### src/rtl/ahb_pkg.sv
// Shared AHB-Lite encodings and the subordinate control state type.
package ahb_pkg;

   localparam logic [1:0] HTRANS_IDLE   = 2'b00;
   localparam logic [1:0] HTRANS_BUSY   = 2'b01;
   localparam logic [1:0] HTRANS_NONSEQ = 2'b10;
   localparam logic [1:0] HTRANS_SEQ    = 2'b11;

   localparam logic HRESP_OKAY  = 1'b0;
   localparam logic HRESP_ERROR = 1'b1;

   localparam logic [2:0] HSIZE_BYTE = 3'd0;
   localparam logic [2:0] HSIZE_HALF = 3'd1;
   localparam logic [2:0] HSIZE_WORD = 3'd2;

   typedef enum logic [2:0] {
      ST_IDLE,
      ST_ACCESS,
      ST_DONE,
      ST_ERR1,
      ST_ERR2
   } state_t;

endpackage

### src/rtl/ahb_addr_check.sv
// Flags an address phase that this slave cannot serve: oversized transfer,
// misaligned half/word, or an address outside the slave window.
module ahb_addr_check
   import ahb_pkg::*;
#(
   parameter int                ADDR_W    = 32,
   parameter logic [ADDR_W-1:0] BASE_ADDR = '0,
   parameter int                WIN_BYTES = 4096
) (
   input  logic [ADDR_W-1:0] i_addr,
   input  logic [2:0]        i_size,
   output logic              o_err
);

   localparam logic [ADDR_W:0] WIN = (ADDR_W+1)'(WIN_BYTES);

   logic [ADDR_W:0] w_off;
   logic            w_bad_size;
   logic            w_misalign;
   logic            w_out_of_range;

   // Extra top bit turns an address below the base into a huge offset.
   assign w_off          = {1'b0, i_addr} - {1'b0, BASE_ADDR};
   assign w_out_of_range = (w_off >= WIN);
   assign w_bad_size     = (i_size > HSIZE_WORD);

   always_comb begin
      w_misalign = 1'b0;
      case (i_size)
         HSIZE_HALF: w_misalign = i_addr[0];
         HSIZE_WORD: w_misalign = |i_addr[1:0];
         default:    w_misalign = 1'b0;
      endcase
   end

   assign o_err = w_bad_size || w_misalign || w_out_of_range;

endmodule

### src/rtl/ahb_slave_ctrl.sv
// AHB-Lite subordinate control: captures address phases, forwards them to a
// request/ready backend and returns OKAY or the two-cycle ERROR response.
//
// state     | meaning
// ST_IDLE   | no transfer in data phase, ready for a capture
// ST_ACCESS | request held on the backend, wait states inserted
// ST_DONE   | OKAY completion cycle, pipelined capture allowed
// ST_ERR1   | first ERROR cycle (HREADYOUT low)
// ST_ERR2   | second ERROR cycle (HREADYOUT high), capture allowed
module ahb_slave_ctrl
   import ahb_pkg::*;
#(
   parameter int                ADDR_W    = 32,
   parameter int                DATA_W    = 32,
   parameter logic [ADDR_W-1:0] BASE_ADDR = '0,
   parameter int                WIN_BYTES = 4096,
   parameter int                TIMEOUT   = 15
) (
   input  logic              HCLK,
   input  logic              HRESETn,
   input  logic              HSEL,
   input  logic [ADDR_W-1:0] HADDR,
   input  logic [1:0]        HTRANS,
   input  logic              HWRITE,
   input  logic [2:0]        HSIZE,
   input  logic [DATA_W-1:0] HWDATA,
   input  logic              HREADY,
   output logic              HREADYOUT,
   output logic              HRESP,
   output logic [DATA_W-1:0] HRDATA,
   output logic              req_valid,
   output logic              req_write,
   output logic [ADDR_W-1:0] req_addr,
   output logic [2:0]        req_size,
   output logic [DATA_W-1:0] req_wdata,
   input  logic              req_ready,
   input  logic [DATA_W-1:0] rsp_rdata,
   input  logic              rsp_err
);

   localparam logic [7:0] TIMEOUT_CNT = 8'(TIMEOUT);

   state_t            r_state;
   state_t            w_state_nxt;
   logic [7:0]        r_cnt;
   logic [7:0]        w_cnt_inc;
   logic [DATA_W-1:0] r_hrdata;
   logic              r_write;
   logic [ADDR_W-1:0] r_addr;
   logic [2:0]        r_size;
   logic              w_cap;
   logic              w_cap_ok;
   logic              w_addr_err;
   logic              w_timeout;

   ahb_addr_check #(
      .ADDR_W    (ADDR_W),
      .BASE_ADDR (BASE_ADDR),
      .WIN_BYTES (WIN_BYTES)
   ) u_addr_check (
      .i_addr (HADDR),
      .i_size (HSIZE),
      .o_err  (w_addr_err)
   );

   assign w_cap     = HSEL && HREADY && (HTRANS == HTRANS_NONSEQ || HTRANS == HTRANS_SEQ);
   assign w_cap_ok  = w_cap && (r_state inside {ST_IDLE, ST_DONE, ST_ERR2});
   assign w_cnt_inc = (r_cnt == 8'hFF) ? r_cnt : r_cnt + 8'd1;
   assign w_timeout = (w_cnt_inc == TIMEOUT_CNT);

   always_comb begin
      w_state_nxt = r_state;
      HREADYOUT   = 1'b1;
      HRESP       = HRESP_OKAY;
      req_valid   = 1'b0;
      case (r_state)
         ST_IDLE, ST_DONE, ST_ERR2: begin
            if (r_state == ST_ERR2) HRESP = HRESP_ERROR;
            if (w_cap_ok) w_state_nxt = w_addr_err ? ST_ERR1 : ST_ACCESS;
            else          w_state_nxt = ST_IDLE;
         end
         ST_ACCESS: begin
            HREADYOUT = 1'b0;
            req_valid = 1'b1;
            // A response on the timeout cycle still completes the transfer.
            if (req_ready)      w_state_nxt = rsp_err ? ST_ERR1 : ST_DONE;
            else if (w_timeout) w_state_nxt = ST_ERR1;
         end
         ST_ERR1: begin
            HREADYOUT   = 1'b0;
            HRESP       = HRESP_ERROR;
            w_state_nxt = ST_ERR2;
         end
         default: w_state_nxt = ST_IDLE;
      endcase
   end

   always_ff @(posedge HCLK or negedge HRESETn) begin
      if (!HRESETn) begin
         r_state  <= ST_IDLE;
         r_cnt    <= '0;
         r_hrdata <= '0;
         r_write  <= 1'b0;
         r_addr   <= '0;
         r_size   <= '0;
      end else begin
         r_state <= w_state_nxt;
         if (w_cap_ok) begin
            r_cnt   <= '0;
            r_write <= HWRITE;
            r_addr  <= HADDR;
            r_size  <= HSIZE;
         end else if (r_state == ST_ACCESS) begin
            r_cnt <= w_cnt_inc;
         end
         if (r_state == ST_ACCESS && req_ready && !rsp_err && !r_write)
            r_hrdata <= rsp_rdata;
      end
   end

   assign HRDATA    = r_hrdata;
   assign req_write = r_write;
   assign req_addr  = r_addr;
   assign req_size  = r_size;
   assign req_wdata = HWDATA;

endmodule

### config.mk
export PLATFORM = asap7
export DESIGN_NAME = ahb_slave_ctrl
export DESIGN_NICKNAME = d
export VERILOG_FILES = /design/src/rtl/ahb_pkg.sv /design/src/rtl/ahb_addr_check.sv /design/src/rtl/ahb_slave_ctrl.sv
export SDC_FILE = /design/constraint.sdc
export NUM_CORES = 1
export LEC_CHECK = 0
export BUFFER_PORTS_ARGS = -buffer_cell BUFx4_ASAP7_75t_R
export CAP_MARGIN = 40
export CORE_MARGIN = 1.5
export CORE_UTILIZATION = 44
export CORNER = WC
export DETAILED_ROUTE_END_ITERATION = 8
export GPL_TIMING_DRIVEN = 0
export MAX_ROUTING_LAYER = M5
export PLACE_DENSITY = 0.76
export RECOVER_POWER = 100
export SYNTH_ARGS = -nofsm -noshare
export SYNTH_HDL_FRONTEND = slang
export SYNTH_SLANG_ARGS = --single-unit
### constraint.sdc
# times in ps, capacitances in fF
create_clock -name HCLK -period 510 [get_ports HCLK]
set_input_delay 51 -clock HCLK [delete_from_list [all_inputs] [get_ports HCLK]]
set_output_delay 51 -clock HCLK [all_outputs]
set_load 0.5 [all_outputs]
==> impl_results.md, run 1 <==
- Synth Register Bits: 79
- Post-Synthesis Cells: ~400
- # clock sinks: 79
- Worst VDD drop: about 4200 uV
- Crit start category: register
- H-tree Lvls: 3
- Final wirelength: between 1000 and 1500 um
- Hold WC Path Type: input port to register
- TritonCTS clock tree: built
- Maximum root-to-sink buffer count: 2
- Slew @ Worst Pin: around 530 ps
- Post-DP HPWL: about 1200 um
- Post-synthesis compound-gate area fraction: 0.147
- WL M3: about 560 um
- Net Sw Power: 150 uW
- First-pass GRT wire length: between 2000 and 2500 um
- Slew margin rel.: -0.666
- Adder-Cell Fraction of Synth Area: 0
- Max-capacitance violation count: 0
- Final net count: around 780
- Fin crit share: 0.955
- Yosys top cell area share: 0.544
- Clk_skew: around 6.7 ps
- DR top layer: M5
- Layout area overhead: 46.8%
- Synth Flop Type: DFFASRHQNx1
- Post-DRT Antenna Nets: 0
- Largest family of logic cells by synthesized area: simple AND/OR/NAND/NOR gates
- Synth warnings: 1
- M2 wire length: 510 um
- Synth area leader: DFFASRHQNx1
- Hold Violations, Final: 0
- Post-synthesis simple-gate area fraction: 0.170
- Seq pwr share: 0.402
- CP Capture Type: primary output
- Ranking of synthesized cells by area: DFFASRHQNx1, AO21x1, BUFx2, INVx1, AND3x1
- DR vias: roughly 4,500
- M4 wire len: roughly 230 um
- Port buffer count: between 150 and 200
- Root Driver: BUFx4
- Final setup TNS: 0 ps
- Rows: 40
- Ys async rst share: 1.00
- Violated checks: slew limit
- Vias/cell: about 6.0
- Drt first pass iters: 4
- Syn Std Cell Area: ~55 sq um
- XOR/XNOR share of the synthesized area: 0
- # diodes: 0
- Clock transition at path regs: roughly 37 ps
- Number of global-route vias before repair: about 4,400
- Switch share: 0.276
- Final Total Pwr: 542 uW
- RSZ-0062 raised after global routing: false
- Worst-Skew Late Latency: approximately 90 ps
- Number of remaining DRC errors: 0
- Largest net degree at the start of global routing: 80
- Worst EP arrival: about 440 ps
- P_leak: roughly 0.9 uW
- Critical Path RT: roughly 460 ps
- CORE AREA: about 120 sq um
- Syn Area/Cell: 0.136 sq um
- Status: finished with violations
- Fin crit period: 487 ps
- Sequential share of the synthesized area: 0.544
- Critical-path maximum fanout: 19
- Distinct cells, synth: 21
- Overflow after GRT: 0
- Initial drt markers: 100
- Internal: 391 uW
- Comb power frac: 0.420
- Die W: approximately 14 um
- # IOs: between 200 and 250
- WL per Instance: about 1.9 um
- Slew Limit Fails: 80
- Crit Path Category: register to primary output
- Fmax: roughly 2100 MHz
- # setup viols final: 0
- Gp weighted congestion: 0.581
- Starting Density: 0.458
- Die ar.: 201 sq um
- PD cells: between 6000 and 7000 nW/um^2
- Gr usage total: 0.112
- CTS buffer count: 9
- Die height: ~14 um
- Clock power frac: 0.178
- Share of layout cells above drive strength 1: 0.438
- Fillers: ~660
- Internal reg-to-reg setup slack: about 53 ps
metal layers:
layer / vias up / global-route usage
M7: - / -
M6: 0 / -
M5: 0 / 0.0471
M4: 102 / 0.0565
M3: 404 / 0.141
M2: 2333 / 0.188
M1: 1703 / -
cell usage after synthesis (5+ instances only):
| master | instances |
|---|---|
| AND2x2 | 36 |
| AO21x1 | 72 |
| BUFx2 | 51 |
| DFFASRHQNx1 | 79 |
| AND3x1 | 38 |
| INVx1 | 77 |
| OR4x1 | 9 |
| OAI21x1 | 7 |
| OR3x1 | 5 |
| NAND2x1 | 6 |
cell usage in the layout (no fill, tap or decap), types with 2 or more instances in the layout:
| cell type | n |
|---|---|
| OR2x2 | 3 |
| OR3x1 | 5 |
| INVx1 | 77 |
| OAI21x1 | 7 |
| BUFx4 | 186 |
| OR5x1 | 2 |
| NOR2x1 | 2 |
| TIEHIx1 | 79 |
| AO21x1 | 72 |
| NAND2x1 | 6 |
| BUFx2 | 56 |
| AND4x1 | 3 |
| OA21x2 | 3 |
| AND3x1 | 38 |
| OA211x2 | 3 |
| DFFASRHQNx1 | 79 |
| OR4x1 | 9 |
| BUFx10 | 3 |
| AND2x2 | 36 |
stage by stage:
stage	worst slack (ps)	utilization	cell area (sq um)	instances	hold WS, ps
2_1_floorplan	80.1	-	58.4	482	22.8
3_3_place_gp	46.5	0.656	78.8	739	102
3_5_place_dp	39.1	0.656	78.8	739	102
4_1_cts	9.15	0.672	80.8	755	0.810
5_1_grt	0.0768	0.673	80.8	756	2.92
6_report	23.1	0.673	80.8	756	8.38
repair_timing:
action                                  in CTS  in global routing
cloned                                       0                  0
pin swaps                                    0                  0
hold buffers                                 0                  1
setup buffers                                3                  0
resized for setup                            0                  2
endpoints found under the setup margin       1                  1
hold endpoints to repair                     0                  1
kinds of logic after synthesis:
logic type / count (synthesis)
DFF: 79
other: 1
buffers and inverters: 133
AOI/OAI and AO/OA: 87
and+or+nand+nor: 104
worst paths after layout:
path | to | cells after the start | from
setup reg to reg | HRDATA[11] | 8 | r_state[1]
max in group asynchronous | HRDATA[23] | 1 | HRESETn
hold reg to reg | req_addr[10] | 2 | req_addr[10]
min in group asynchronous | req_addr[24] | 1 | HRESETn
hold / removal | r_state[0] | 3 | req_ready
setup / recovery | req_valid | 6 | r_state[1]
state kept, by name (all words and copies together), names as in the netlist:
signal	cells
HRDATA	32
req_addr	32
r_cnt	8
r_state	3
req_size	3
req_write	1
critical path, stage by stage, from the launching register on:
cell and delay, ps:
DFFASRHQNx1 95, INVx1 30, OR3x1 50, BUFx3 41, INVx1 25, BUFx5 53, BUFx4 46
layout make-up:
type                    instances  area (sq um)  share of cell area
inverters                      77          3.37              0.0417
tie cells                      79          3.46              0.0428
repair buffers                181          18.3               0.227
well taps                      80          2.33              0.0289
clock inverters                 1         0.102             0.00126
multi-input cells             191          17.4               0.215
plain buffers                  55          4.17              0.0516
clock buffers                  13          1.71              0.0211
flip-flops and latches         79          29.9               0.371
power groups by stage:
stage	clock (uW)	combinational [uW]	sequential, uW
final	96.3	228	218
after global routing	103	242	221
after CTS	97.8	231	218
after detailed placement	0	228	223
after global placement	0	226	222
after floorplan	0	106	220
No activity file was read; power rests on OpenSTA's default activity.
==> inputs of run 2 (changes only) <==
- ABC_AREA: not set -> 1
- ABC_CLOCK_PERIOD_IN_PS: not set -> 510
==> run 2 against run 1 <==
Effect of this change: the run now ends clean; highest routed layer unchanged; die area is 4.3% higher; clock skew decreased by 0.21 ps; routed wire length up 5.0%; first-iteration DRC count rose by 2.0%; cell count up 12%; largest cell class unchanged; register-to-register slack about the same; non-clock buffer count is 65 higher.
==> impl_results.md, run 2 <==
- Status: finished, final reports clean
- Worst-Skew Late Latency: just over 90 ps
- WL per Instance: approximately 1.8 um
- Finished Layout Cells: 848
- TritonCTS clock tree: built
- Number of global-route vias before repair: 4,740
- H-tree Lvls: 3
- Die W: 14.5 um
- CTS buffer count: 9
- Clk_skew: around 6.5 ps
- Most common cell after layout, fill and taps aside: BUFx4
- Clock transition at path regs: around 35 ps
- Sequential share of the synthesized area: 0.516
- Syn Std Cell Area: 58.0 sq um
- Min-delay src: rsp_err
- R2R depth: 7
- Distinct cells, synth: 29
- Placed cells: 761
- Port buffer count: between 150 and 200
- # clock sinks: just under 80
- Slew @ Worst Pin: 253 ps
- Count leader, synth: INVx1
- CP max stage cell: DFFASRHQNx1
- Worst EP arrival: about 520 ps
- Die ar.: 210 sq um
- Critical-path cell list: INVx1 -> AND3x4 -> BUFx6f -> AND3x4 -> BUFx2 -> BUFx3 -> AO21x1
- # setup viols final: 0
- DR vias: 4,803
- Final wirelength: 1500 um
- Synth Register Bits: between 70 and 80
- Core Util, Final: 0.681
- Hold WC Path Type: input port to register
- Drt first pass iters: 2
- Final setup TNS: 0 ps
- Top cells by count, synth: INVx1, NOR2x1, DFFASRHQNx1
- Cell count of the worst hold path: 3
- Hold Violations, Final: 0
- PD cells: between 6000 and 7000 nW/um^2
- Slew margin rel.: 0.210
- Number of remaining DRC errors: 0
- P_leak: ~0.94 uW
- Post-DP HPWL: roughly 1200 um
- Crit-path max cell delay: between 100 and 150 ps
- FF-to-FF End: HRDATA[30]
- Slew Limit Fails: 0
- # diodes: 0
- Largest net degree at the start of global routing: 80
- Most Frequent Cell on Critical Path: AND3x4
- Yosys top cell area share: 0.516
- Most frequent cells in the layout: BUFx4, BUFx2, INVx1
- Share of layout cells above drive strength 1: 0.429
- Critical Path Start: r_state[0]
- Rows: 42
- # IOs: between 200 and 250
- Synth area leader: DFFASRHQNx1
- Root Driver: BUFx4
- Syn Area/Cell: around 0.14 sq um
- Gp weighted congestion: between 0.6 and 0.7
- Vias/cell: ~5.7
- Worst R2R Start: r_state[0]
- Fin crit share: 0.895
- Starting Density: 0.447
- First-pass GRT wire length: 2330 um
- Multi-input gate area: 19.3 sq um
- Post-Synthesis Cells: around 420
- Ranking of synthesized cells by area: DFFASRHQNx1, NOR2x1, AO21x1, INVx1, BUFx2
- Die height: roughly 14 um
- Register area: between 20 and 30 sq um
- Synth Flop Type: DFFASRHQNx1
- RSZ-0062 raised after global routing: false
- Worst VDD drop: approximately 2400 uV
- Maximum root-to-sink buffer count: 2
- Fmax: roughly 2200 MHz
- Final Total Pwr: about 600 uW
- Synth warnings: 1
- Initial drt markers: 102
- Fin crit period: 457 ps
- CP Capture Point: HRDATA[30]
- Gr usage total: 0.112
- Post-DRT Antenna Nets: 0
- Ys async rst share: 1.00
- Crit Path Category: register to register
- Crit start category: register
- Internal reg-to-reg setup slack: 53 ps
- Layout area overhead: 52.5%
- Critical Path RT: about 570 ps
- Overflow after GRT: 0
- CORE AREA: 130 sq um
- Critical-path maximum fanout: 10
- Final net count: just under 900
- CP Capture Type: register
- Max-capacitance violation count: 0
- Fillers: 640
[run 2: cell count changes after synthesis, sizes merged, moves of 5 or more]
| cell | previous run | this run |
|---|---|---|
| AND2 | 36 | 4 |
| AND3 | 38 | 6 |
| INV | 77 | 88 |
| NAND3 | 0 | 6 |
| NOR2 | 2 | 80 |
| OR4 | 9 | 4 |
[run 2: cells by family after synthesis]
group,after synthesis,synth area share
XOR/XNOR,1,0.00276
flip-flops,79,0.516
other,1,0.000754
AND/OR/NAND/NOR,110,0.182
buffers and inverters,140,0.150
AO/OA/AOI/OAI,91,0.148
[run 2: repair_timing]
| action | 4_1_cts | 5_1_grt |
|---|---|---|
| hold buffers | 66 | 4 |
| setup buffers | 0 | 0 |
| gates resized for setup | 0 | 0 |
| endpoints found under the hold margin | 66 | 13 |
[run 2: final cells by class]
class / instances / area share
Buffer: 52 / 0.0506
Tie cell: 79 / 0.0391
Inverter: 88 / 0.0437
Timing Repair Buffer: 249 / 0.264
Tap cell: 84 / 0.0277
Clock inverter: 2 / 0.00181
Sequential cell: 79 / 0.338
Clock buffer: 13 / 0.0175
Multi-Input combinational cell: 202 / 0.218
[run 2: how the worst min path moves through the flow]
stage                   endpoint  slack (ps)
finish                r_state[0]           8
global route          r_state[0]           3
CTS                 req_addr[31]         0.4
detailed placement      r_cnt[3]          91
global placement        r_cnt[3]          91
floorplan              HRDATA[0]          23
[run 2: power by group]
group          switching [uW]  total [uW]  internal, uW
sequential               40.3         248           208
combinational            91.1         262           170
clock                    46.7        91.2          44.4
total                     178         602           423
[run 2: routing by layer]
metal / vias up / routed length [um] / global-route usage
M1: 1847 / - / -
M4: 116 / 161 / 0.0317
M3: 366 / 698 / 0.164
M7: - / 0 / -
M6: 0 / 0 / -
M5: 0 / 123 / 0.0464
M2: 2474 / 520 / 0.182
[run 2: worst max-delay path, delay by kind of cell, from the launching register on]
kind / cells / cell delay (ps)
buffers and inverters: 4 / 194
DFF: 1 / 109
AOI/OAI and AO/OA: 1 / 37
and+or+nand+nor: 2 / 83
[run 2: stage by stage]
stage	hold slack, ps	area [sq um]	setup slack, ps
global route	3.16	88.5	40.8
CTS	0.440	88.5	97.6
detailed placement	91.4	82.0	106
finish	8.41	88.5	53.4
global placement	90.7	82.0	112
floorplan	22.8	61.4	139
==> inputs of run 3 (changes only) <==
- RECOVER_POWER: 100 -> not set
==> run 3 against run 2 <==
Effect of this change: via count rose by 0.52%; global-route usage unchanged; die area stayed put; cell count unchanged; utilization rose by 0.72 points; register-to-register slack improved by 45 ps; largest cell class unchanged.
==> impl_results.md, run 3 (synthesis gave the netlist of run 2 again) <==
- Crit-path max cell delay: 130 ps
- Hold endpoint: r_state[0]
- Layout area overhead: 54.1%
- Port buffer count: roughly 180
- Fin crit period: about 410 ps
- Bufs and invs on worst path: 4
- Fin crit share: 0.807
- RSZ-0062 raised after global routing: false
- Critical Path RT: 571 ps
- Vias/cell: approximately 5.7
- Post-DRT Antenna Nets: 0
- Post-CTS setup buffer count: 0
- H-tree Lvls: 3
- Most common cell after layout, fill and taps aside: BUFx4
- M4 wire len: between 150 and 200 um
- # clock sinks: 79
- Root Driver: BUFx4
- Worst R2R Start: r_state[1]
- CTS Hold Bufs: 66
- Worst-Skew Late Latency: around 91 ps
- Status: finished, final reports clean
- WL M3: roughly 700 um
- TritonCTS clock tree: built
- Starting Density: 0.447
- Share of layout cells above drive strength 1: 0.433
- Worst EP arrival: ~470 ps
- PD cells: 6750 nW/um^2
- Multi-input gate area: just under 20 sq um
- Most Frequent Cell on Critical Path: INVx1
- Fmax: ~2400 MHz
- Hold WC Path Type: input port to register
- Hold Violations, Final: 0
- # diodes: 0
- Crit start category: register
- Slew @ Worst Pin: 96.1 ps
- # setup viols final: 0
- Number of global-route vias before repair: 4,740
- Fillers: 630
- R2R depth: 8
- Post-DP HPWL: ~1200 um
- CORE AREA: 130 sq um
- Most frequent cells in the layout: BUFx4, BUFx2, INVx1
- Clk_skew: a little over 6 ps
- Final Total Pwr: between 600 and 700 uW
- Min-delay src: rsp_err
- CTS buffer count: 9
- Internal reg-to-reg setup slack: 98 ps
- First-pass GRT wire length: approximately 2300 um
- WL per Instance: about 1.8 um
- CP max stage cell: DFFASRHQNx1
- Cell area after layout: slightly below 90 sq um
- Slew Limit Fails: 0
- DR vias: slightly below 5,000
- CP top delay family: flip-flops
- Gp weighted congestion: between 0.6 and 0.7
- Post_cts resized: 0
- Number of remaining DRC errors: 0
- Final wirelength: around 1500 um
- Critical-path maximum fanout: 7
- Worst VDD drop: 2450 uV
- Die height: between 10 and 15 um
- Max-capacitance violation count: 0
- Slew margin rel.: 0.700
- P_leak: around 0.97 uW
- Critical-path cell list: INVx1 -> AO21x1 -> NOR2x1 -> INVx2 -> NAND2x2 -> INVx1 -> AO32x1 -> BUFx2
- Initial drt markers: 124
- M2 wire length: approximately 520 um
- Crit Path Category: register to register
- Die ar.: ~210 sq um
- Die W: roughly 14 um
- Clock transition at path regs: approximately 35 ps
- Overflow after GRT: 0
- Register area: between 20 and 30 sq um
- Final setup TNS: 0 ps
- # IOs: roughly 210
- Largest net degree at the start of global routing: 80
- Gr usage total: 0.112
- Drt first pass iters: 2
- Cell count of the worst hold path: 3
- Area post-placement: between 80 and 90 sq um
- Maximum root-to-sink buffer count: 2
- Final net count: approximately 870
- Rows: 42
- FF-to-FF End: r_cnt[5]
- CP Capture Type: register
==> run 3: worst min-delay path: cells and delay by family <==
family	cells	cell delay, ps
and+or+nand+nor	1	23
buffers and inverters	1	34
AOI/OAI and AO/OA	1	17
==> run 3: per-layer routing <==
| metal | global-route usage | part of all wire | up-vias |
|---|---|---|---|
| M7 | - | 0 | - |
| M6 | - | 0 | 0 |
| M5 | 0.0464 | 0.083 | 0 |
| M4 | 0.0317 | 0.11 | 116 |
| M3 | 0.164 | 0.46 | 369 |
| M2 | 0.182 | 0.35 | 2496 |
| M1 | - | - | 1847 |
==> run 3: area by class of cell <==
cell class                 count  share of cell area
clock buffer                  13              0.0173
sequential                    79               0.335
inverter                      88              0.0435
tie                           79              0.0386
timing repair buffer         249               0.266
clock inverter                 2             0.00179
tap                           84              0.0274
multi-input combinational    202               0.216
buffer                        52              0.0540
==> run 3: power breakdown <==
| group | switching (uW) | leakage [uW] | internal, uW |
|---|---|---|---|
| sequential | 40.4 | 0.185 | 208 |
| combinational | 91.4 | 0.759 | 172 |
| clock | 46.6 | 0.0291 | 44.4 |
| total | 178 | 0.972 | 424 |
==> run 3: stage by stage <==
step / instances / utilization / hold slack [ps] / setup slack, ps
2_1_floorplan: 500 / - / 22.8 / 139
3_3_place_gp: 761 / 0.631 / 90.7 / 112
3_5_place_dp: 761 / 0.631 / 91.4 / 106
4_1_cts: 842 / 0.681 / 0.440 / 97.6
5_1_grt: 848 / 0.689 / 2.41 / 80.5
6_report: 848 / 0.689 / 8.04 / 98.5
==> run 3: how the worst max path moves through the flow <==
stage,slack [ps],endpoint,cells after the start,from
global placement,112,r_cnt[5],8,r_state[1]
detailed placement,106,req_addr[19],7,r_state[1]
floorplan,139,HRDATA[10],7,r_state[1]
finish,98,r_cnt[5],8,r_state[1]
CTS,98,req_valid,3,r_state[1]
global route,80,r_cnt[4],8,r_state[1]
